## src/rtl/controller_mc_if.sv

```systemverilog
// -----------------------------------------------------------------------------
// controller_mc_if
// Bundle between the multicycle controller and the RV32I datapath.
//   Datapath -> controller : opcode, funct3, funct7 (IR fields), zero_flag,
//                            alu_lt (ALU flags), mem_ready, resume
//   Controller -> datapath : adr_src, mem_req, mem_write, mem_ctrl, pc_write,
//                            ir_write, reg_write, out_mux_sel, load_extend_sel,
//                            imm_extend_sel, alu_src_a_sel, alu_src_b_sel,
//                            alu_ctrl, halted, trap, trap_cause, instret
// master = controller side, slave = datapath side.
// -----------------------------------------------------------------------------
interface controller_mc_if #(
  parameter int unsigned CNT_W = 32
);
  logic [6:0]       opcode;
  logic [2:0]       funct3;
  logic [6:0]       funct7;
  logic             zero_flag;
  logic             alu_lt;
  logic             mem_ready;
  logic             resume;

  logic             adr_src;
  logic             mem_req;
  logic             mem_write;
  logic [1:0]       mem_ctrl;
  logic             pc_write;
  logic             ir_write;
  logic             reg_write;
  logic [1:0]       out_mux_sel;
  logic [2:0]       load_extend_sel;
  logic [2:0]       imm_extend_sel;
  logic [1:0]       alu_src_a_sel;
  logic [1:0]       alu_src_b_sel;
  logic [3:0]       alu_ctrl;
  logic             halted;
  logic             trap;
  logic [1:0]       trap_cause;
  logic [CNT_W-1:0] instret;

  modport master (
    input  opcode, funct3, funct7, zero_flag, alu_lt, mem_ready, resume,
    output adr_src, mem_req, mem_write, mem_ctrl, pc_write, ir_write,
           reg_write, out_mux_sel, load_extend_sel, imm_extend_sel,
           alu_src_a_sel, alu_src_b_sel, alu_ctrl, halted, trap,
           trap_cause, instret
  );

  modport slave (
    output opcode, funct3, funct7, zero_flag, alu_lt, mem_ready, resume,
    input  adr_src, mem_req, mem_write, mem_ctrl, pc_write, ir_write,
           reg_write, out_mux_sel, load_extend_sel, imm_extend_sel,
           alu_src_a_sel, alu_src_b_sel, alu_ctrl, halted, trap,
           trap_cause, instret
  );
endinterface

```

## src/rtl/controller_mc.sv

```systemverilog
// -----------------------------------------------------------------------------
// controller_mc
// Multicycle control FSM for the RV32I core: fetch/decode/execute sequencing,
// variable-latency memory handshake with timeout, HALT state, illegal
// instruction and bus-timeout traps, retired-instruction counter.
// Ports:
//   clk   - clock
//   rst_n - asynchronous active-low reset
//   bus   - controller_mc_if.master: IR fields and flags in, datapath
//           selects/enables, status and instret out
// Outputs are decoded from the state and IR fields; only ir_write/pc_write in
// FETCH and pc_write in BRANCH look at mem_ready / ALU flags combinationally.
// While rst_n is low every output is forced to its reset value.
// -----------------------------------------------------------------------------
module controller_mc #(
  parameter int unsigned MEM_TIMEOUT = 16,
  parameter int unsigned CNT_W       = 32,
  parameter logic [6:0]  HALT_OPCODE = 7'b1111111
) (
  input  logic             clk,
  input  logic             rst_n,
  controller_mc_if.master  bus
);

  // Opcodes
  localparam logic [6:0] OP_R      = 7'b0110011;
  localparam logic [6:0] OP_I      = 7'b0010011;
  localparam logic [6:0] OP_LOAD   = 7'b0000011;
  localparam logic [6:0] OP_STORE  = 7'b0100011;
  localparam logic [6:0] OP_BRANCH = 7'b1100011;
  localparam logic [6:0] OP_JAL    = 7'b1101111;
  localparam logic [6:0] OP_JALR   = 7'b1100111;
  localparam logic [6:0] OP_LUI    = 7'b0110111;
  localparam logic [6:0] OP_AUIPC  = 7'b0010111;

  // ALU operations
  localparam logic [3:0] ALU_ADD  = 4'h1;
  localparam logic [3:0] ALU_SUB  = 4'h2;
  localparam logic [3:0] ALU_XOR  = 4'h3;
  localparam logic [3:0] ALU_OR   = 4'h4;
  localparam logic [3:0] ALU_AND  = 4'h5;
  localparam logic [3:0] ALU_SLL  = 4'h6;
  localparam logic [3:0] ALU_SRL  = 4'h7;
  localparam logic [3:0] ALU_SRA  = 4'h8;
  localparam logic [3:0] ALU_SLT  = 4'h9;
  localparam logic [3:0] ALU_SLTU = 4'hA;

  // Immediate formats
  localparam logic [2:0] IMM_ZERO = 3'd0;
  localparam logic [2:0] IMM_I    = 3'd1;
  localparam logic [2:0] IMM_S    = 3'd3;
  localparam logic [2:0] IMM_B    = 3'd4;
  localparam logic [2:0] IMM_U    = 3'd5;
  localparam logic [2:0] IMM_J    = 3'd6;

  // Trap causes
  localparam logic [1:0] CAUSE_NONE    = 2'd0;
  localparam logic [1:0] CAUSE_ILLEGAL = 2'd1;
  localparam logic [1:0] CAUSE_TIMEOUT = 2'd2;

  // Timeout counter: a zero MEM_TIMEOUT disables it, keep one bit anyway.
  localparam bit             TO_EN  = (MEM_TIMEOUT > 0);
  localparam int             TW     = (MEM_TIMEOUT > 0) ? $clog2(MEM_TIMEOUT + 1) : 1;
  localparam logic [TW-1:0]  TO_VAL = TW'(MEM_TIMEOUT);

  typedef enum logic [4:0] {
    S_FETCH, S_DECODE, S_EXEC, S_MEM_ADR, S_MEM_RD, S_MEM_WR, S_WB_LOAD,
    S_BRANCH, S_JAL, S_JAL2, S_JALR, S_JALR2, S_LUI, S_AUIPC, S_RETIRE,
    S_HALT, S_TRAP
  } state_t;

  state_t            state_reg, state_next;
  logic [TW-1:0]     wait_cnt_reg;
  logic [1:0]        trap_cause_reg, trap_cause_next;
  logic [CNT_W-1:0]  instret_reg;

  // ---------------------------------------------------------------------------
  // Instruction classification
  // ---------------------------------------------------------------------------
  logic is_r, is_i, is_load, is_store, is_branch, is_jal, is_jalr, is_lui;
  logic is_auipc, is_halt, known_op, funct7_ok, illegal;

  always_comb begin
    is_r      = (bus.opcode == OP_R);
    is_i      = (bus.opcode == OP_I);
    is_load   = (bus.opcode == OP_LOAD);
    is_store  = (bus.opcode == OP_STORE);
    is_branch = (bus.opcode == OP_BRANCH);
    is_jal    = (bus.opcode == OP_JAL);
    is_jalr   = (bus.opcode == OP_JALR);
    is_lui    = (bus.opcode == OP_LUI);
    is_auipc  = (bus.opcode == OP_AUIPC);
    is_halt   = (bus.opcode == HALT_OPCODE);
    known_op  = is_r | is_i | is_load | is_store | is_branch | is_jal |
                is_jalr | is_lui | is_auipc;
    funct7_ok = (bus.funct7 == 7'h00) || (bus.funct7 == 7'h20);
    // All illegal encodings are caught in DECODE so no partial side effect
    // (register write, memory request) ever happens for them.
    illegal   = !known_op
              || (is_load   && (bus.funct3 == 3'd3 || bus.funct3 == 3'd6 || bus.funct3 == 3'd7))
              || (is_branch && (bus.funct3 == 3'd2 || bus.funct3 == 3'd3))
              || (is_r      && !funct7_ok)
              || (is_i      && (bus.funct3 == 3'd1 || bus.funct3 == 3'd5) && !funct7_ok);
  end

  // ALU function for R/I arithmetic. funct7=0x20 selects SUB only for R-type
  // (for ADDI those bits are immediate) and SRA for both shift forms.
  logic [3:0] arith_alu;
  always_comb begin
    arith_alu = ALU_ADD;
    unique case (bus.funct3)
      3'd0: arith_alu = (is_r && bus.funct7 == 7'h20) ? ALU_SUB : ALU_ADD;
      3'd1: arith_alu = ALU_SLL;
      3'd2: arith_alu = ALU_SLT;
      3'd3: arith_alu = ALU_SLTU;
      3'd4: arith_alu = ALU_XOR;
      3'd5: arith_alu = (bus.funct7 == 7'h20) ? ALU_SRA : ALU_SRL;
      3'd6: arith_alu = ALU_OR;
      3'd7: arith_alu = ALU_AND;
      default: arith_alu = ALU_ADD;
    endcase
  end

  // Branch compare op and outcome. funct3[0] inverts the sense.
  logic [3:0] branch_alu;
  logic       branch_taken;
  always_comb begin
    branch_alu = ALU_SUB;
    if (bus.funct3[2])
      branch_alu = bus.funct3[1] ? ALU_SLTU : ALU_SLT;
    branch_taken = (bus.funct3[2] ? bus.alu_lt : bus.zero_flag) ^ bus.funct3[0];
  end

  // Immediate used by DECODE for the oldPC+imm target computation.
  logic [2:0] decode_imm;
  always_comb begin
    decode_imm = IMM_ZERO;
    if (is_branch)                          decode_imm = IMM_B;
    else if (is_jal)                        decode_imm = IMM_J;
    else if (is_store)                      decode_imm = IMM_S;
    else if (is_lui || is_auipc)            decode_imm = IMM_U;
    else if (is_i || is_load || is_jalr)    decode_imm = IMM_I;
  end

  // ---------------------------------------------------------------------------
  // Memory wait tracking
  // ---------------------------------------------------------------------------
  logic wait_state, timeout_hit;
  always_comb begin
    wait_state  = (state_reg == S_FETCH) || (state_reg == S_MEM_RD) ||
                  (state_reg == S_MEM_WR);
    timeout_hit = TO_EN && wait_state && (wait_cnt_reg == TO_VAL);
  end

  // ---------------------------------------------------------------------------
  // State register and counters
  // ---------------------------------------------------------------------------
  always_ff @(posedge clk or negedge rst_n) begin
    if (!rst_n) begin
      state_reg      <= S_FETCH;
      wait_cnt_reg   <= '0;
      trap_cause_reg <= CAUSE_NONE;
      instret_reg    <= '0;
    end else begin
      state_reg      <= state_next;
      trap_cause_reg <= trap_cause_next;
      // Any state change clears the counter, so it starts at zero on entry
      // to every wait state.
      if (state_next != state_reg)
        wait_cnt_reg <= '0;
      else if (TO_EN && wait_state && !bus.mem_ready)
        wait_cnt_reg <= wait_cnt_reg + TW'(1);
      if (state_reg == S_RETIRE)
        instret_reg <= instret_reg + CNT_W'(1);
    end
  end

  // ---------------------------------------------------------------------------
  // Next-state logic
  // ---------------------------------------------------------------------------
  always_comb begin
    state_next      = state_reg;
    trap_cause_next = trap_cause_reg;
    unique case (state_reg)
      S_FETCH: begin
        // mem_ready wins over a coincident timeout
        if (bus.mem_ready)   state_next = S_DECODE;
        else if (timeout_hit) begin
          state_next      = S_TRAP;
          trap_cause_next = CAUSE_TIMEOUT;
        end
      end
      S_DECODE: begin
        if (is_halt)                    state_next = S_HALT;
        else if (illegal) begin
          state_next      = S_TRAP;
          trap_cause_next = CAUSE_ILLEGAL;
        end
        else if (is_r || is_i)          state_next = S_EXEC;
        else if (is_load || is_store)   state_next = S_MEM_ADR;
        else if (is_branch)             state_next = S_BRANCH;
        else if (is_jal)                state_next = S_JAL;
        else if (is_jalr)               state_next = S_JALR;
        else if (is_lui)                state_next = S_LUI;
        else                            state_next = S_AUIPC;
      end
      S_EXEC:    state_next = S_RETIRE;
      S_MEM_ADR: state_next = is_store ? S_MEM_WR : S_MEM_RD;
      S_MEM_RD, S_MEM_WR: begin
        if (bus.mem_ready)
          state_next = (state_reg == S_MEM_RD) ? S_WB_LOAD : S_RETIRE;
        else if (timeout_hit) begin
          state_next      = S_TRAP;
          trap_cause_next = CAUSE_TIMEOUT;
        end
      end
      S_WB_LOAD: state_next = S_RETIRE;
      S_BRANCH:  state_next = S_RETIRE;
      S_JAL:     state_next = S_JAL2;
      S_JAL2:    state_next = S_RETIRE;
      S_JALR:    state_next = S_JALR2;
      S_JALR2:   state_next = S_RETIRE;
      S_LUI:     state_next = S_RETIRE;
      S_AUIPC:   state_next = S_RETIRE;
      S_RETIRE:  state_next = S_FETCH;
      S_HALT: begin
        if (bus.resume) state_next = S_FETCH;
      end
      S_TRAP: begin
        if (bus.resume) begin
          state_next      = S_FETCH;
          trap_cause_next = CAUSE_NONE;
        end
      end
      default:   state_next = S_FETCH;
    endcase
  end

  // ---------------------------------------------------------------------------
  // Output decode
  // ---------------------------------------------------------------------------
  always_comb begin
    bus.adr_src         = 1'b0;
    bus.mem_req         = 1'b0;
    bus.mem_write       = 1'b0;
    bus.mem_ctrl        = 2'd2;
    bus.pc_write        = 1'b0;
    bus.ir_write        = 1'b0;
    bus.reg_write       = 1'b0;
    bus.out_mux_sel     = 2'd1;
    bus.load_extend_sel = 3'd2;
    bus.imm_extend_sel  = IMM_ZERO;
    bus.alu_src_a_sel   = 2'd0;
    bus.alu_src_b_sel   = 2'd2;
    bus.alu_ctrl        = ALU_ADD;
    bus.halted          = 1'b0;
    bus.trap            = 1'b0;
    // Holding everything at defaults during reset keeps a request that was
    // in flight from leaking out while the FSM is already forced to FETCH.
    if (rst_n) begin
      unique case (state_reg)
        S_FETCH: begin
          // PC+4 with the default selects; the request drops on the
          // timeout cycle
          bus.mem_req  = !timeout_hit;
          bus.ir_write = bus.mem_ready;
          bus.pc_write = bus.mem_ready;
        end
        S_DECODE: begin
          bus.alu_src_a_sel  = 2'd1;
          bus.alu_src_b_sel  = 2'd1;
          bus.imm_extend_sel = decode_imm;
        end
        S_EXEC: begin
          bus.alu_src_a_sel  = 2'd2;
          bus.alu_src_b_sel  = is_r ? 2'd0 : 2'd1;
          bus.imm_extend_sel = is_r ? IMM_ZERO : IMM_I;
          bus.alu_ctrl       = arith_alu;
          bus.reg_write      = 1'b1;
        end
        S_MEM_ADR: begin
          bus.alu_src_a_sel  = 2'd2;
          bus.alu_src_b_sel  = 2'd1;
          bus.imm_extend_sel = is_store ? IMM_S : IMM_I;
        end
        S_MEM_RD, S_MEM_WR: begin
          bus.adr_src   = 1'b1;
          bus.mem_req   = !timeout_hit;
          bus.mem_write = (state_reg == S_MEM_WR) && !timeout_hit;
          bus.mem_ctrl  = bus.funct3[1:0];
        end
        S_WB_LOAD: begin
          bus.out_mux_sel = 2'd2;
          bus.reg_write   = 1'b1;
          unique case (bus.funct3)
            3'd0:    bus.load_extend_sel = 3'd0;
            3'd1:    bus.load_extend_sel = 3'd1;
            3'd4:    bus.load_extend_sel = 3'd3;
            3'd5:    bus.load_extend_sel = 3'd4;
            default: bus.load_extend_sel = 3'd2;
          endcase
        end
        S_BRANCH: begin
          bus.alu_src_a_sel = 2'd2;
          bus.alu_src_b_sel = 2'd0;
          bus.alu_ctrl      = branch_alu;
          bus.out_mux_sel   = 2'd0;   // target latched in DECODE
          bus.pc_write      = branch_taken;
        end
        S_JAL, S_JALR: begin
          // link value: PC + 0
          bus.alu_src_b_sel = 2'd1;
          bus.reg_write     = 1'b1;
        end
        S_JAL2: begin
          bus.out_mux_sel = 2'd0;
          bus.pc_write    = 1'b1;
        end
        S_JALR2: begin
          bus.alu_src_a_sel  = 2'd2;
          bus.alu_src_b_sel  = 2'd1;
          bus.imm_extend_sel = IMM_I;
          bus.pc_write       = 1'b1;
        end
        S_LUI: begin
          bus.alu_src_a_sel  = 2'd3;
          bus.alu_src_b_sel  = 2'd1;
          bus.imm_extend_sel = IMM_U;
          bus.reg_write      = 1'b1;
        end
        S_AUIPC: begin
          bus.alu_src_a_sel  = 2'd1;
          bus.alu_src_b_sel  = 2'd1;
          bus.imm_extend_sel = IMM_U;
          bus.reg_write      = 1'b1;
        end
        S_HALT:  bus.halted = 1'b1;
        S_TRAP:  bus.trap   = 1'b1;
        default: ;
      endcase
    end
  end

  always_comb begin
    bus.trap_cause = trap_cause_reg;
    bus.instret    = instret_reg;
  end

endmodule

```

## src/flat_wrapper.sv

```systemverilog
// flat-port wrapper written by rule: the top's interface ports become plain ports
module controller_mc_flat 
#(
  parameter int unsigned MEM_TIMEOUT = 16,
  parameter int unsigned CNT_W       = 32,
  parameter logic [6:0]  HALT_OPCODE = 7'b1111111
)
  (clk, rst_n, bus_opcode, bus_funct3, bus_funct7, bus_zero_flag, bus_alu_lt, bus_mem_ready, bus_resume, bus_adr_src, bus_mem_req, bus_mem_write, bus_mem_ctrl, bus_pc_write, bus_ir_write, bus_reg_write, bus_out_mux_sel, bus_load_extend_sel, bus_imm_extend_sel, bus_alu_src_a_sel, bus_alu_src_b_sel, bus_alu_ctrl, bus_halted, bus_trap, bus_trap_cause, bus_instret);
  controller_mc_if #(.CNT_W(CNT_W)) bus_i ();
  input  logic clk;
  input  logic rst_n;
  input wire logic [$bits(bus_i.opcode)-1:0] bus_opcode;
  input wire logic [$bits(bus_i.funct3)-1:0] bus_funct3;
  input wire logic [$bits(bus_i.funct7)-1:0] bus_funct7;
  input wire logic [$bits(bus_i.zero_flag)-1:0] bus_zero_flag;
  input wire logic [$bits(bus_i.alu_lt)-1:0] bus_alu_lt;
  input wire logic [$bits(bus_i.mem_ready)-1:0] bus_mem_ready;
  input wire logic [$bits(bus_i.resume)-1:0] bus_resume;
  output wire logic [$bits(bus_i.adr_src)-1:0] bus_adr_src;
  output wire logic [$bits(bus_i.mem_req)-1:0] bus_mem_req;
  output wire logic [$bits(bus_i.mem_write)-1:0] bus_mem_write;
  output wire logic [$bits(bus_i.mem_ctrl)-1:0] bus_mem_ctrl;
  output wire logic [$bits(bus_i.pc_write)-1:0] bus_pc_write;
  output wire logic [$bits(bus_i.ir_write)-1:0] bus_ir_write;
  output wire logic [$bits(bus_i.reg_write)-1:0] bus_reg_write;
  output wire logic [$bits(bus_i.out_mux_sel)-1:0] bus_out_mux_sel;
  output wire logic [$bits(bus_i.load_extend_sel)-1:0] bus_load_extend_sel;
  output wire logic [$bits(bus_i.imm_extend_sel)-1:0] bus_imm_extend_sel;
  output wire logic [$bits(bus_i.alu_src_a_sel)-1:0] bus_alu_src_a_sel;
  output wire logic [$bits(bus_i.alu_src_b_sel)-1:0] bus_alu_src_b_sel;
  output wire logic [$bits(bus_i.alu_ctrl)-1:0] bus_alu_ctrl;
  output wire logic [$bits(bus_i.halted)-1:0] bus_halted;
  output wire logic [$bits(bus_i.trap)-1:0] bus_trap;
  output wire logic [$bits(bus_i.trap_cause)-1:0] bus_trap_cause;
  output wire logic [$bits(bus_i.instret)-1:0] bus_instret;
  assign bus_i.opcode = bus_opcode;
  assign bus_i.funct3 = bus_funct3;
  assign bus_i.funct7 = bus_funct7;
  assign bus_i.zero_flag = bus_zero_flag;
  assign bus_i.alu_lt = bus_alu_lt;
  assign bus_i.mem_ready = bus_mem_ready;
  assign bus_i.resume = bus_resume;
  assign bus_adr_src = bus_i.adr_src;
  assign bus_mem_req = bus_i.mem_req;
  assign bus_mem_write = bus_i.mem_write;
  assign bus_mem_ctrl = bus_i.mem_ctrl;
  assign bus_pc_write = bus_i.pc_write;
  assign bus_ir_write = bus_i.ir_write;
  assign bus_reg_write = bus_i.reg_write;
  assign bus_out_mux_sel = bus_i.out_mux_sel;
  assign bus_load_extend_sel = bus_i.load_extend_sel;
  assign bus_imm_extend_sel = bus_i.imm_extend_sel;
  assign bus_alu_src_a_sel = bus_i.alu_src_a_sel;
  assign bus_alu_src_b_sel = bus_i.alu_src_b_sel;
  assign bus_alu_ctrl = bus_i.alu_ctrl;
  assign bus_halted = bus_i.halted;
  assign bus_trap = bus_i.trap;
  assign bus_trap_cause = bus_i.trap_cause;
  assign bus_instret = bus_i.instret;
  controller_mc #(.MEM_TIMEOUT(MEM_TIMEOUT), .CNT_W(CNT_W), .HALT_OPCODE(HALT_OPCODE)) u_core (.clk(clk), .rst_n(rst_n), .bus(bus_i));
endmodule
```

## config.mk

```make
export PLATFORM = ihp-sg13g2
export DESIGN_NAME = controller_mc_flat
export DESIGN_NICKNAME = d
export VERILOG_FILES = /design/src/rtl/controller_mc_if.sv /design/src/rtl/controller_mc.sv /design/src/flat_wrapper.sv
export SDC_FILE = /design/constraint.sdc
export NUM_CORES = 1
export LEC_CHECK = 0
export ABC_AREA = 1
export BUFFER_PORTS_ARGS = -buffer_cell sg13g2_buf_2
export CORE_ASPECT_RATIO = 1.1
export CORE_MARGIN = 20
export CORE_UTILIZATION = 49
export DETAILED_ROUTE_END_ITERATION = 7
export PLACE_DENSITY = 0.78
export SLEW_MARGIN = 0
export SYNTH_ARGS = -nofsm -noshare
export SYNTH_HDL_FRONTEND = slang
export SYNTH_SLANG_ARGS = --single-unit
```

## constraint.sdc

```tcl
create_clock -name clk -period 1.9 [get_ports clk]
set_clock_uncertainty 0.2 [all_clocks]
set_input_delay 0.38 -clock clk [delete_from_list [all_inputs] [get_ports clk]]
set_output_delay 0.38 -clock clk [all_outputs]
set_load 0.005 [all_outputs]
```

# Word-level counts from Yosys, hierarchy flattened
# Index checks and enable logic that the tools add are counted.
[totals] elab_cells=170 output_inout_bits=60 in_bits=23 register_bits=44
[classes] n_bitwise=9 add_sub_neg=2 n_eq_ne=41 reduce_logical=46 n_mux=68
[ops] op="2-to-1 mux 5 bit" count=13
[ops] op="== test 5 x 4 -> 1 bit (second input constant)" count=8
[ops] op="one-hot mux 5 bit (8 select lines)" count=1
[ops] op="adder 32 x 1 -> 32 bit (second input constant)" count=1
[ops] op="one-hot mux 4 bit (8 select lines)" count=1
[ops] op="== test 7 x 6 -> 1 bit (second input constant)" count=4
[ops] op="== test 7 bit (second input constant)" count=4
[ops] op="2-to-1 mux 2 bit" count=13
[ops] op="2-to-1 mux 1 bit" count=21
[ops] op="2-to-1 mux 3 bit" count=7
[ops] op="== test 5 x 3 -> 1 bit (second input constant)" count=4
[ops] op="one-hot mux 2 bit (3 select lines)" count=3
[ops] op="logical OR 1 bit" count=16
[ops] op="2-to-1 mux 4 bit" count=4
[ops] op="one-hot mux 3 bit (5 select lines)" count=1
[ops] op="== test 7 x 5 -> 1 bit (second input constant)" count=2
[ops] op="OR reduction 7 bit" count=2
[ops] op="== test 3 bit (second input constant)" count=4
[ops] op="one-hot mux 3 bit (4 select lines)" count=1
[ops] op="OR reduction 2 bit" count=6
[ops] op="== test 5 x 2 -> 1 bit (second input constant)" count=2
[ops] op="== test 5 bit (second input constant)" count=2
[ops] op="logical AND 1 bit" count=9
[ops] op="OR 1 bit" count=8
[ops] op="other kinds (22)" count=29

# Logic depth before layout (Yosys ltp)
# Gate-level depths: netlist (run 1).
[logic_depth] word_depth=19 ltp_mapped=16 mapped_depth_nobuf=15

# Worst setup path before layout (run 1)
# No wires, ideal clock.
[synth_path] path_type="register -> register" startpoint="register u_core.state_reg[1]" endpoint="register u_core.instret_reg[22] (netlist: u_core.bus.instret[22])" path_stages_with_launch=12 arrival_time_ns=1.758 path_buffers=1 path_slack_ns=-0.180 t_required_ns=1.577 setup_time_ns=0.123 synth_period_minus_slack_ns=2.080 cell_sequence="dfrbpq_1 > buf_16 > inv_8 > nor2_2 > nand4_1 > nor3_2 > nand4_1 > nor3_2 > nand4_1 > nor3_2 > nand3_1 > xnor2_1"
[synth_via] elab_chain_cells=1
[synth_rtl] element="from (decl)" line_no="controller_mc.sv:72" rtl="state_t state_reg, state_next;"
[synth_rtl] element="from (signal assigned)" line_no="controller_mc.sv:165" rtl="state_reg <= state_next;"
[synth_rtl] element="== test 5 x 4 -> 1 bit" line_no="controller_mc.sv:173" rtl="if (state_reg == S_RETIRE)"
[synth_rtl] element="to (signal assigned)" line_no="controller_mc.sv:174" rtl="instret_reg <= instret_reg + CNT_W'(1);"
[synth_rtl] element="to (decl)" line_no="controller_mc.sv:75" rtl="logic [CNT_W-1:0] instret_reg;"
# No other way between the ends.
# A chain may end at the register's enable or synchronous reset.

# Worst setup path in the final report (run 1)
[layout_path] startpoint="register u_core.state_reg[4]" endpoint="register u_core.instret_reg[22] (netlist: u_core.bus.instret[22])"
# Same word-level chain as after synthesis.

==> impl_metrics.env, run 1 <==
export IMPL_synth_area_leaders="dfrbpq_1 (43%), nand2_1 (6.9%), inv_1 (6.7%), nor2_1 (6.5%), xnor2_1 (6.1%)"
export IMPL_reg2reg_path_depth=11
export IMPL_synth_top_cell_area_share_pct=42.8
export IMPL_clk_path_buf_depth=2
export IMPL_critical_path_peak_fanout=5
export IMPL_cell_area_power_density_nw_per_um2=433
export IMPL_hold_viol=0
export IMPL_synth_nets=396
export IMPL_finalNonFillerCells=566
export IMPL_total_number_of_vias=3149
export IMPL_synth_seq_area_share_pct=42.8
export IMPL_p_total_mw=2.99
export IMPL_achievable_frequency_ghz=0.513
export IMPL_io_pins=83
export IMPL_root_buffer="buf_4"
export IMPL_fp_coreArea_sq_um=9850
export IMPL_cts_tree="done"
export IMPL_gr_total_overflow=0
export IMPL_p_sw_mw=0.907
export IMPL_core_rowCount=27
export IMPL_placed_area_sq_um=6210
export IMPL_ir_worst_vdd_mv=5.39
export IMPL_area_growth_pct=37.3
export IMPL_result_of_the_run="complete, but fails checks"
export IMPL_tap_cell_count=0
export IMPL_final_max_slew_viol_count=0
export IMPL_synth_commonest_cells="inv_1 (62), nand2_1 (48), nor2_1 (45)"
export IMPL_setup_slack_ns=-0.0496
export IMPL_category_of_the_most_critical_setup_path="reg -> reg"
export IMPL_drt_vias_per_instance=5.56
export IMPL_whs_ns=0.0820
export IMPL_fanout_violations=0
export IMPL_chipWidth_um=137
export IMPL_wirelength_um=12400
export IMPL_static_leakage_power_nw=220
export IMPL_grt_max_degree=9
export IMPL_wl_per_cell_um=21.9
export IMPL_drt_metal2_wl_um=6520
export IMPL_grt_overall_usage_pct=7.83
export IMPL_worstHoldEndpoint="u_core.bus.instret[31]"
export IMPL_highest_signal_layer="Metal4"
export IMPL_ys_types=27
export IMPL_p_int_mw=2.09
export IMPL_synthesized_area_per_cell_sq_um=13.5
export IMPL_antennaDiodeCount=0
export IMPL_r2r_end="u_core.bus.instret[22]"
export IMPL_holdCritStartpoint="u_core.bus.instret[31]"
export IMPL_final_net_count=584
export IMPL_crit_required_ns=1.81
export IMPL_antenna_violations_before_repair=0
export IMPL_synth_seq_cells=44
export IMPL_grt_pass1_vias=2916
export IMPL_ctsHtreeMaxLevel=3
export IMPL_detailedPlacementHpwl_um=9510
export IMPL_final_setup_viol_count=4
export IMPL_design_die_area_sq_um=20000
export IMPL_cts_hold_buffers=0
export IMPL_first_pass_grt_wire_length_um=17900
export IMPL_numCtsBuffers=9
export IMPL_layout_drive_gt1_share_pct=27.9
export IMPL_failed_checks="setup timing"
export IMPL_timing_reg2reg_setup_slack_ns=-0.05
export IMPL_cell_depth_of_the_worst_hold_path=1
export IMPL_final_cell_area_sq_um=6910
export IMPL_layout_worst_path_cycle_share_pct=103
export IMPL_dr_wl_metal4_um=730
export IMPL_timing_max_cap_violations=0
export IMPL_grt_setup_unrepaired="yes"
export IMPL_synth_warning_count=1
export IMPL_timing_critical_path_to_type="flop"
export IMPL_gp_weighted_congestion=0.606
export IMPL_start_kind="flop"
export IMPL_die_h_um=146
export IMPL_synthMostInstantiatedCell="inv_1"
export IMPL_clkLatencyLatePin_ns=0.22
export IMPL_synthDominantAreaCellType="dfrbpq_1"
export IMPL_syn_cell_area_sq_um=5030
export IMPL_final_core_utilization_pct=70.2
export IMPL_drt_first_pass_iters=5
export IMPL_initial_core_util_pct=51.1
export IMPL_worstMarginPinSlew_ns=0.292
export IMPL_io_buffer_count=82
export IMPL_largest_register_ffs=32
export IMPL_ys_dominant_reg_cell="dfrbpq_1"
export IMPL_hold_path_class="reg -> reg"
export IMPL_metal3_wirelength_um=5120
export IMPL_placed_cells_incl_taps=520
export IMPL_worst_setup_hold_path_clk_slew_ns=0.05
export IMPL_initialDrtViolationCount=231
export IMPL_regToRegStartpoint="u_core.state_reg[4]"
export IMPL_drcViolationCount=0
export IMPL_postSynthCellCount=373
export IMPL_worst_ep_arrival_time_ns=1.86
export IMPL_seq_power_share_pct=49.0
export IMPL_power_switching_fraction_pct=30.3
export IMPL_antenna_violating_nets_post_route=0
export IMPL_p_clk_share_pct=13.3
export IMPL_final_min_clock_period_ns=1.95
export IMPL_max_slew_margin_rel_pct=88.3
export IMPL_tritoncts_num_sinks=44
export IMPL_power_frac_comb_pct=37.8
[power by group through the flow]
stage,clock network [mW],registers (mW),logic [mW]
finish,0.397,1.47,1.13
global route,0.440,1.47,1.24
CTS,0.406,1.46,0.958
detailed placement,0,1.48,0.935
global placement,0,1.48,0.918
floorplan,0,1.49,0.609
[what timing repair did]
action / CTS / global route
setup endpoints to repair: 14 / 33
resized for setup: 15 / 44
pin swaps: 1 / 9
setup buffers: 10 / 21
[metal layers]
metal	vias to the layer above	global-route usage (%)
Metal5	-	0
Metal4	0	0.114
Metal3	130	11.5
Metal2	1397	20.5
Metal1	1622	-
[critical path, stage by stage (launching register included)]
cell      delay, ns
dfrbpq_2       0.19
inv_2          0.03
nor2b_2        0.14
nand4_1        0.20
nor3_2         0.12
nand4_1        0.16
nor3_2         0.12
nand4_1        0.10
buf_2          0.11
nor3_2         0.17
nand3_1        0.17
xnor2_1        0.12
[kinds of logic after synthesis]
| family | count (synthesis) | share of synthesized area (%) |
|---|---|---|
| and+or+nand+nor | 182 | 30.7 |
| buffers and inverters | 67 | 8.72 |
| AOI/OAI and AO/OA | 50 | 9.08 |
| DFF | 44 | 42.8 |
| xor gates and xnor gates | 30 | 8.65 |
[layout by cell type (no fill, tap or decap), drive strengths merged]
cell	n
a21o	1
a21oi	28
and2	4
and3	1
buf	192
dfrbpq	44
inv	68
nand2	48
nand2b	6
nand3	15
nand3b	1
nand4	11
nor2	46
nor2b	10
nor3	33
nor4	6
o21ai	21
or2	1
xnor2	21
xor2	9
[worst max-delay path by stage]
| stage | start | slack, ns | endpoint | depth (start not counted) |
|---|---|---|---|---|
| after global routing | u_core.state_reg[4] | -0.15 | u_core.bus.instret[24] | 19 |
| after CTS | u_core.state_reg[4] | -0.005 | u_core.bus.instret[24] | 19 |
| after detailed placement | bus_opcode[0] | -0.17 | bus_alu_ctrl[1] | 10 |
| final | u_core.state_reg[4] | -0.05 | u_core.bus.instret[22] | 11 |
| after global placement | bus_opcode[0] | -0.09 | bus_alu_ctrl[1] | 10 |
| after floorplan | u_core.state_reg[1] | -0.15 | u_core.bus.instret[22] | 11 |
[final cells by class]
type | count | area [sq um]
clock buffer | 12 | 152
multi-input combinational | 262 | 2660
sequential | 44 | 2160
timing repair buffer | 180 | 1550
inverter | 64 | 368
fill | 507 | 2930
clock inverter | 4 | 21.8
[per-stage QoR]
step                setup slack [ns]  TNS [ns]
floorplan                     -0.155    -0.431
global placement             -0.0919    -0.389
detailed placement            -0.175     -1.37
CTS                         -0.00490  -0.00490
global route                  -0.152     -1.39
finish                       -0.0496    -0.139
Note: power is estimated with default switching activity, not from simulation.
==> run 2: changes to the inputs <==
Settings changed: CELL_PAD_IN_SITES_DETAIL_PLACEMENT set to 1, CELL_PAD_IN_SITES_GLOBAL_PLACEMENT set to 1, CORE_UTILIZATION 49 to 41, PLACE_DENSITY 0.78 to unset, PLACE_DENSITY_LB_ADDON set to 0.1.
Clock period 1.9 ns to 2 ns, I/O delays scaled along.
==> impl_metrics.env, run 2 (synthesis results as in run 1) <==
export IMPL_root_buffer="buf_4"
export IMPL_result_of_the_run="finished clean"
export IMPL_first_pass_grt_wire_length_um=20000
export IMPL_gp_weighted_congestion=0.545
export IMPL_clk_path_buf_depth=2
export IMPL_critical_path_peak_fanout=4
export IMPL_crit_required_ns=1.91
export IMPL_p_total_mw=2.83
export IMPL_layout_worst_path_cycle_share_pct=99.0
export IMPL_reg2reg_path_depth=12
export IMPL_initialDrtViolationCount=140
export IMPL_initial_core_util_pct=42.2
export IMPL_cpMaxStageDelayCell="dfrbpq_2"
export IMPL_setup_tns_ns=0
export IMPL_drt_first_pass_iters=5
export IMPL_wirelength_um=13000
export IMPL_grt_max_degree=9
export IMPL_io_buffer_count=82
export IMPL_achievable_frequency_ghz=0.505
export IMPL_final_common_cell="buf_2"
export IMPL_numCtsBuffers=9
export IMPL_cell_depth_of_the_worst_hold_path=1
export IMPL_max_slew_margin_rel_pct=89.1
export IMPL_placed_cells_incl_taps=511
export IMPL_final_min_clock_period_ns=1.98
export IMPL_io_pins=83
export IMPL_ir_worst_vdd_mv=4.80
export IMPL_core_rowCount=30
export IMPL_tap_cell_count=0
export IMPL_most_common_layout_cells="buf_2 (93), inv_1 (63), buf_1 (58), nand2_1 (42)"
export IMPL_final_max_slew_viol_count=0
export IMPL_category_of_the_most_critical_setup_path="reg -> reg"
export IMPL_cts_hold_buffers=0
export IMPL_grt_setup_unrepaired="yes"
export IMPL_layout_drive_gt1_share_pct=27.6
export IMPL_antenna_violating_nets_post_route=0
export IMPL_timing_max_cap_violations=0
export IMPL_hold_viol=0
export IMPL_antenna_violations_before_repair=0
export IMPL_area_growth_pct=31.0
export IMPL_fillCellCount=900
export IMPL_grt_pass1_vias=3042
export IMPL_total_number_of_vias=2921
export IMPL_chipWidth_um=146
export IMPL_cts_tree="done"
export IMPL_die_h_um=156
export IMPL_design_die_area_sq_um=22800
export IMPL_r2r_end="u_core.bus.instret[22]"
export IMPL_clkLatencyLatePin_ns=0.23
export IMPL_holdCritStartpoint="u_core.bus.instret[31]"
export IMPL_detailedPlacementHpwl_um=10800
export IMPL_worstMarginPinSlew_ns=0.274
export IMPL_crit_path_cell_trace="inv_4 -> nor2b_2 -> buf_2 -> nand4_1 -> nor3_2 -> nand4_1 -> nor3_2 -> nand4_1 -> buf_2 -> nor3_2 -> nand3_1 -> xnor2_1"
export IMPL_hold_path_class="reg -> reg"
export IMPL_worst_ep_arrival_time_ns=1.89
export IMPL_wl_per_cell_um=24.2
export IMPL_ctsHtreeMaxLevel=3
export IMPL_finalNonFillerCells=536
export IMPL_largest_register_ffs=32
export IMPL_final_setup_viol_count=0
export IMPL_drcViolationCount=0
export IMPL_timing_critical_path_to_type="flop"
export IMPL_timing_reg2reg_setup_slack_ns=0.02
export IMPL_fp_coreArea_sq_um=11900
export IMPL_drt_vias_per_instance=5.45
export IMPL_timing_critical_path_max_delay_family="simple AND/OR/NAND/NOR gates"
export IMPL_static_leakage_power_nw=305
export IMPL_fanout_violations=0
export IMPL_antennaDiodeCount=0
export IMPL_final_net_count=554
export IMPL_cell_area_power_density_nw_per_um2=429
export IMPL_worst_setup_hold_path_clk_slew_ns=0.05
export IMPL_buf_inv_stages_crit_path=3
export IMPL_crit_path_start="u_core.state_reg[4]"
export IMPL_grt_overall_usage_pct=7.77
export IMPL_gr_total_overflow=0
export IMPL_start_kind="flop"
export IMPL_tritoncts_num_sinks=44
export IMPL_cp_slowest_stage_delay_ns=0.20
export IMPL_regToRegStartpoint="u_core.state_reg[4]"
export IMPL_worstHoldEndpoint="u_core.bus.instret[31]"
[run 2: cell types whose count changed in the layout (fill, tap and decap cells not counted), moves of 2 or more]
cell     before  now
buf_2        89   93
nor2_1       38   40
nor2_2        8    6
nand2_1      36   42
buf_4        13   11
buf_1        88   58
nand2_2      12    6
[run 2: layer usage]
| layer | wire length (um) | vias up | global-route usage [%] |
|---|---|---|---|
| Metal5 | 0 | - | 0 |
| Metal4 | 232 | 0 | 0 |
| Metal3 | 5070 | 38 | 10.8 |
| Metal2 | 7670 | 1319 | 21.8 |
| Metal1 | - | 1564 | - |
[run 2: final cells by class]
cell class                      count  area, sq um  area share, %
Clock buffer                       12          152           2.31
Sequential cell                    44         2160           32.8
Inverter                           64          372           5.64
Timing Repair Buffer              150         1270           19.3
Clock inverter                      4         21.8          0.330
Multi-Input combinational cell    262         2610           39.6
[run 2: through the flow]
stage          setup WS, ns  hold slack [ns]  util [%]  area, sq um
2_1_floorplan       -0.0546           0.0678         -         5040
3_3_place_gp        -0.0540           0.0709      51.5         6140
3_5_place_dp         -0.147           0.0732      51.5         6140
4_1_cts           -0.000689           0.0891      53.3         6360
5_1_grt              -0.106            0.111      55.3         6590
6_report             0.0196           0.0829      55.3         6590
[run 2: what timing repair did]
item	CTS	global route
pin swaps	0	8
setup buffers	0	10
resized for setup	8	39
endpoints found under the setup margin	9	30
[run 2: worst max path at each step]
stage	end	slack (ns)	cells past startpoint
after global routing	u_core.bus.instret[22]	-0.11	12
after global placement	u_core.wait_cnt_reg[2]	-0.05	13
after detailed placement	u_core.wait_cnt_reg[2]	-0.15	12
after CTS	bus_imm_extend_sel[0]	-0.0007	8
final	u_core.bus.instret[22]	0.02	12
after floorplan	u_core.bus.instret[22]	-0.05	11
[run 2: where the power goes]
| part | switching [mW] | internal, mW |
|---|---|---|
| logic | 0.628 | 0.408 |
| clock network | 0.202 | 0.188 |
| registers | 0.0582 | 1.34 |
==> run 3: changes to the inputs <==
Settings changed: RECOVER_POWER set to 100.
==> impl_metrics.env, run 3 (synthesis results as in run 1) <==
export IMPL_chipWidth_um=146
export IMPL_critical_path_peak_fanout=4
export IMPL_final_common_cell="buf_2"
export IMPL_static_leakage_power_nw=305
export IMPL_multiInputGateArea_sq_um=2610
export IMPL_grt_pass1_vias=3042
export IMPL_core_rowCount=30
export IMPL_drt_first_pass_iters=5
export IMPL_total_number_of_vias=2917
export IMPL_result_of_the_run="finished clean"
export IMPL_timing_max_cap_violations=0
export IMPL_drcViolationCount=0
export IMPL_clkLatencyLatePin_ns=0.23
export IMPL_placed_cells_incl_taps=511
export IMPL_layout_worst_path_cycle_share_pct=99.0
export IMPL_layout_drive_gt1_share_pct=27.2
export IMPL_dpl_worst_slack_ns=-0.147
export IMPL_ctsHtreeMaxLevel=3
export IMPL_hold_path_class="reg -> reg"
export IMPL_finalNonFillerCells=536
export IMPL_tritoncts_num_sinks=44
export IMPL_numCtsBuffers=9
export IMPL_cp_slowest_stage_delay_ns=0.20
export IMPL_cell_area_power_density_nw_per_um2=429
export IMPL_wl_per_cell_um=24.2
export IMPL_category_of_the_most_critical_setup_path="reg -> reg"
export IMPL_cts_hold_buffers=0
export IMPL_seqCellArea_sq_um=2160
export IMPL_area_growth_pct=30.9
export IMPL_gp_weighted_congestion=0.545
export IMPL_tap_cell_count=0
export IMPL_most_common_layout_cells="buf_2 (91), inv_1 (63), buf_1 (60), nand2_1 (42)"
export IMPL_first_pass_grt_wire_length_um=20000
export IMPL_initialDrtViolationCount=132
export IMPL_worstMarginPinSlew_ns=0.314
export IMPL_worst_ep_arrival_time_ns=1.89
export IMPL_final_setup_viol_count=0
export IMPL_grt_overall_usage_pct=7.77
export IMPL_die_h_um=156
export IMPL_fanout_violations=0
export IMPL_fp_coreArea_sq_um=11900
export IMPL_p_total_mw=2.83
export IMPL_final_net_count=554
export IMPL_detailedPlacementHpwl_um=10800
export IMPL_clk_path_buf_depth=2
export IMPL_io_pins=83
export IMPL_setup_slack_ns=0.0207
export IMPL_design_die_area_sq_um=22800
export IMPL_antenna_violating_nets_post_route=0
export IMPL_grt_max_degree=9
export IMPL_drt_vias_per_instance=5.44
export IMPL_ir_worst_vdd_mv=4.80
export IMPL_worst_setup_hold_path_clk_slew_ns=0.05
export IMPL_root_buffer="buf_4"
export IMPL_final_min_clock_period_ns=1.98
export IMPL_timing_critical_path_to_type="flop"
export IMPL_fillCellCount=901
export IMPL_cts_tree="done"
export IMPL_gr_total_overflow=0
export IMPL_start_kind="flop"
export IMPL_final_max_slew_viol_count=0
export IMPL_cpMaxStageDelayCell="dfrbpq_2"
export IMPL_largest_register_ffs=32
export IMPL_hold_viol=0
export IMPL_achievable_frequency_ghz=0.505
export IMPL_max_slew_margin_rel_pct=87.5
export IMPL_crit_path_cell_trace="inv_4 -> nor2b_2 -> buf_2 -> nand4_1 -> nor3_2 -> nand4_1 -> nor3_2 -> nand4_1 -> buf_2 -> nor3_2 -> nand3_1 -> xnor2_1"
export IMPL_initial_core_util_pct=42.2
export IMPL_antennaDiodeCount=0
export IMPL_grt_setup_unrepaired="yes"
export IMPL_wirelength_um=13000
export IMPL_crit_required_ns=1.91
export IMPL_antenna_violations_before_repair=0
export IMPL_io_buffer_count=82
==> run 3: timing repair <==
item / CTS / global route
pin swaps: 0 / 8
resized for setup: 8 / 39
setup buffers: 0 / 10
setup endpoints to repair: 9 / 30
==> run 3: cell type report <==
class / instances / share of cell area (%)
timing repair buffer: 150 / 19.2
clock inverter: 4 / 0.330
clock buffer: 12 / 2.31
sequential: 44 / 32.8
inverter: 64 / 5.64
multi-input combinational: 262 / 39.6
==> run 3: layer usage <==
layer | share of wire (%) | track usage (%) | vias to the layer above | wire, um
Metal5 | 0 | 0 | - | 0
Metal4 | 1.6 | 0 | 0 | 206
Metal3 | 39 | 10.8 | 35 | 5030
Metal2 | 60 | 21.8 | 1318 | 7720
Metal1 | - | - | 1564 | -
==> run 3: report_power, final <==
group          switching [mW]  total (mW)  internal, mW
Sequential             0.0577        1.40          1.34
Combinational           0.629        1.04         0.407
Clock                   0.202       0.390         0.188
Total                   0.888        2.83          1.94
==> run 3: final timing paths <==
path	from	depth (start not counted)	slack, ns	endpoint
worst max-delay path	u_core.state_reg[4]	12	0.02	u_core.bus.instret[22]
max in group asynchronous	rst_n	4	0.56	u_core.bus.instret[3]
worst max register to register	u_core.state_reg[4]	12	0.02	u_core.bus.instret[22]
min in group asynchronous	rst_n	1	0.29	u_core.bus.instret[29]
worst min register to register	u_core.bus.instret[31]	1	0.08	u_core.bus.instret[31]
worst min-delay path	u_core.bus.instret[31]	1	0.08	u_core.bus.instret[31]
==> run 3: worst max-delay path, delay by kind of cell, from the launching register on <==
| family | cells | cell delay [ns] |
|---|---|---|
| flops | 1 | 0.20 |
| simple gates | 8 | 1.09 |
| buf+inv | 3 | 0.24 |
| xor+xnor | 1 | 0.12 |
==> run 3: per-stage QoR <==
step	hold slack (ns)	util, %	TNS (ns)	area, sq um
after floorplan	0.0678	-	-0.0911	5040
after global placement	0.0709	51.5	-0.262	6140
after detailed placement	0.0732	51.5	-0.674	6140
after CTS	0.0891	53.3	-0.000689	6360
after global routing	0.111	55.3	-0.327	6590
final	0.0828	55.3	0	6590
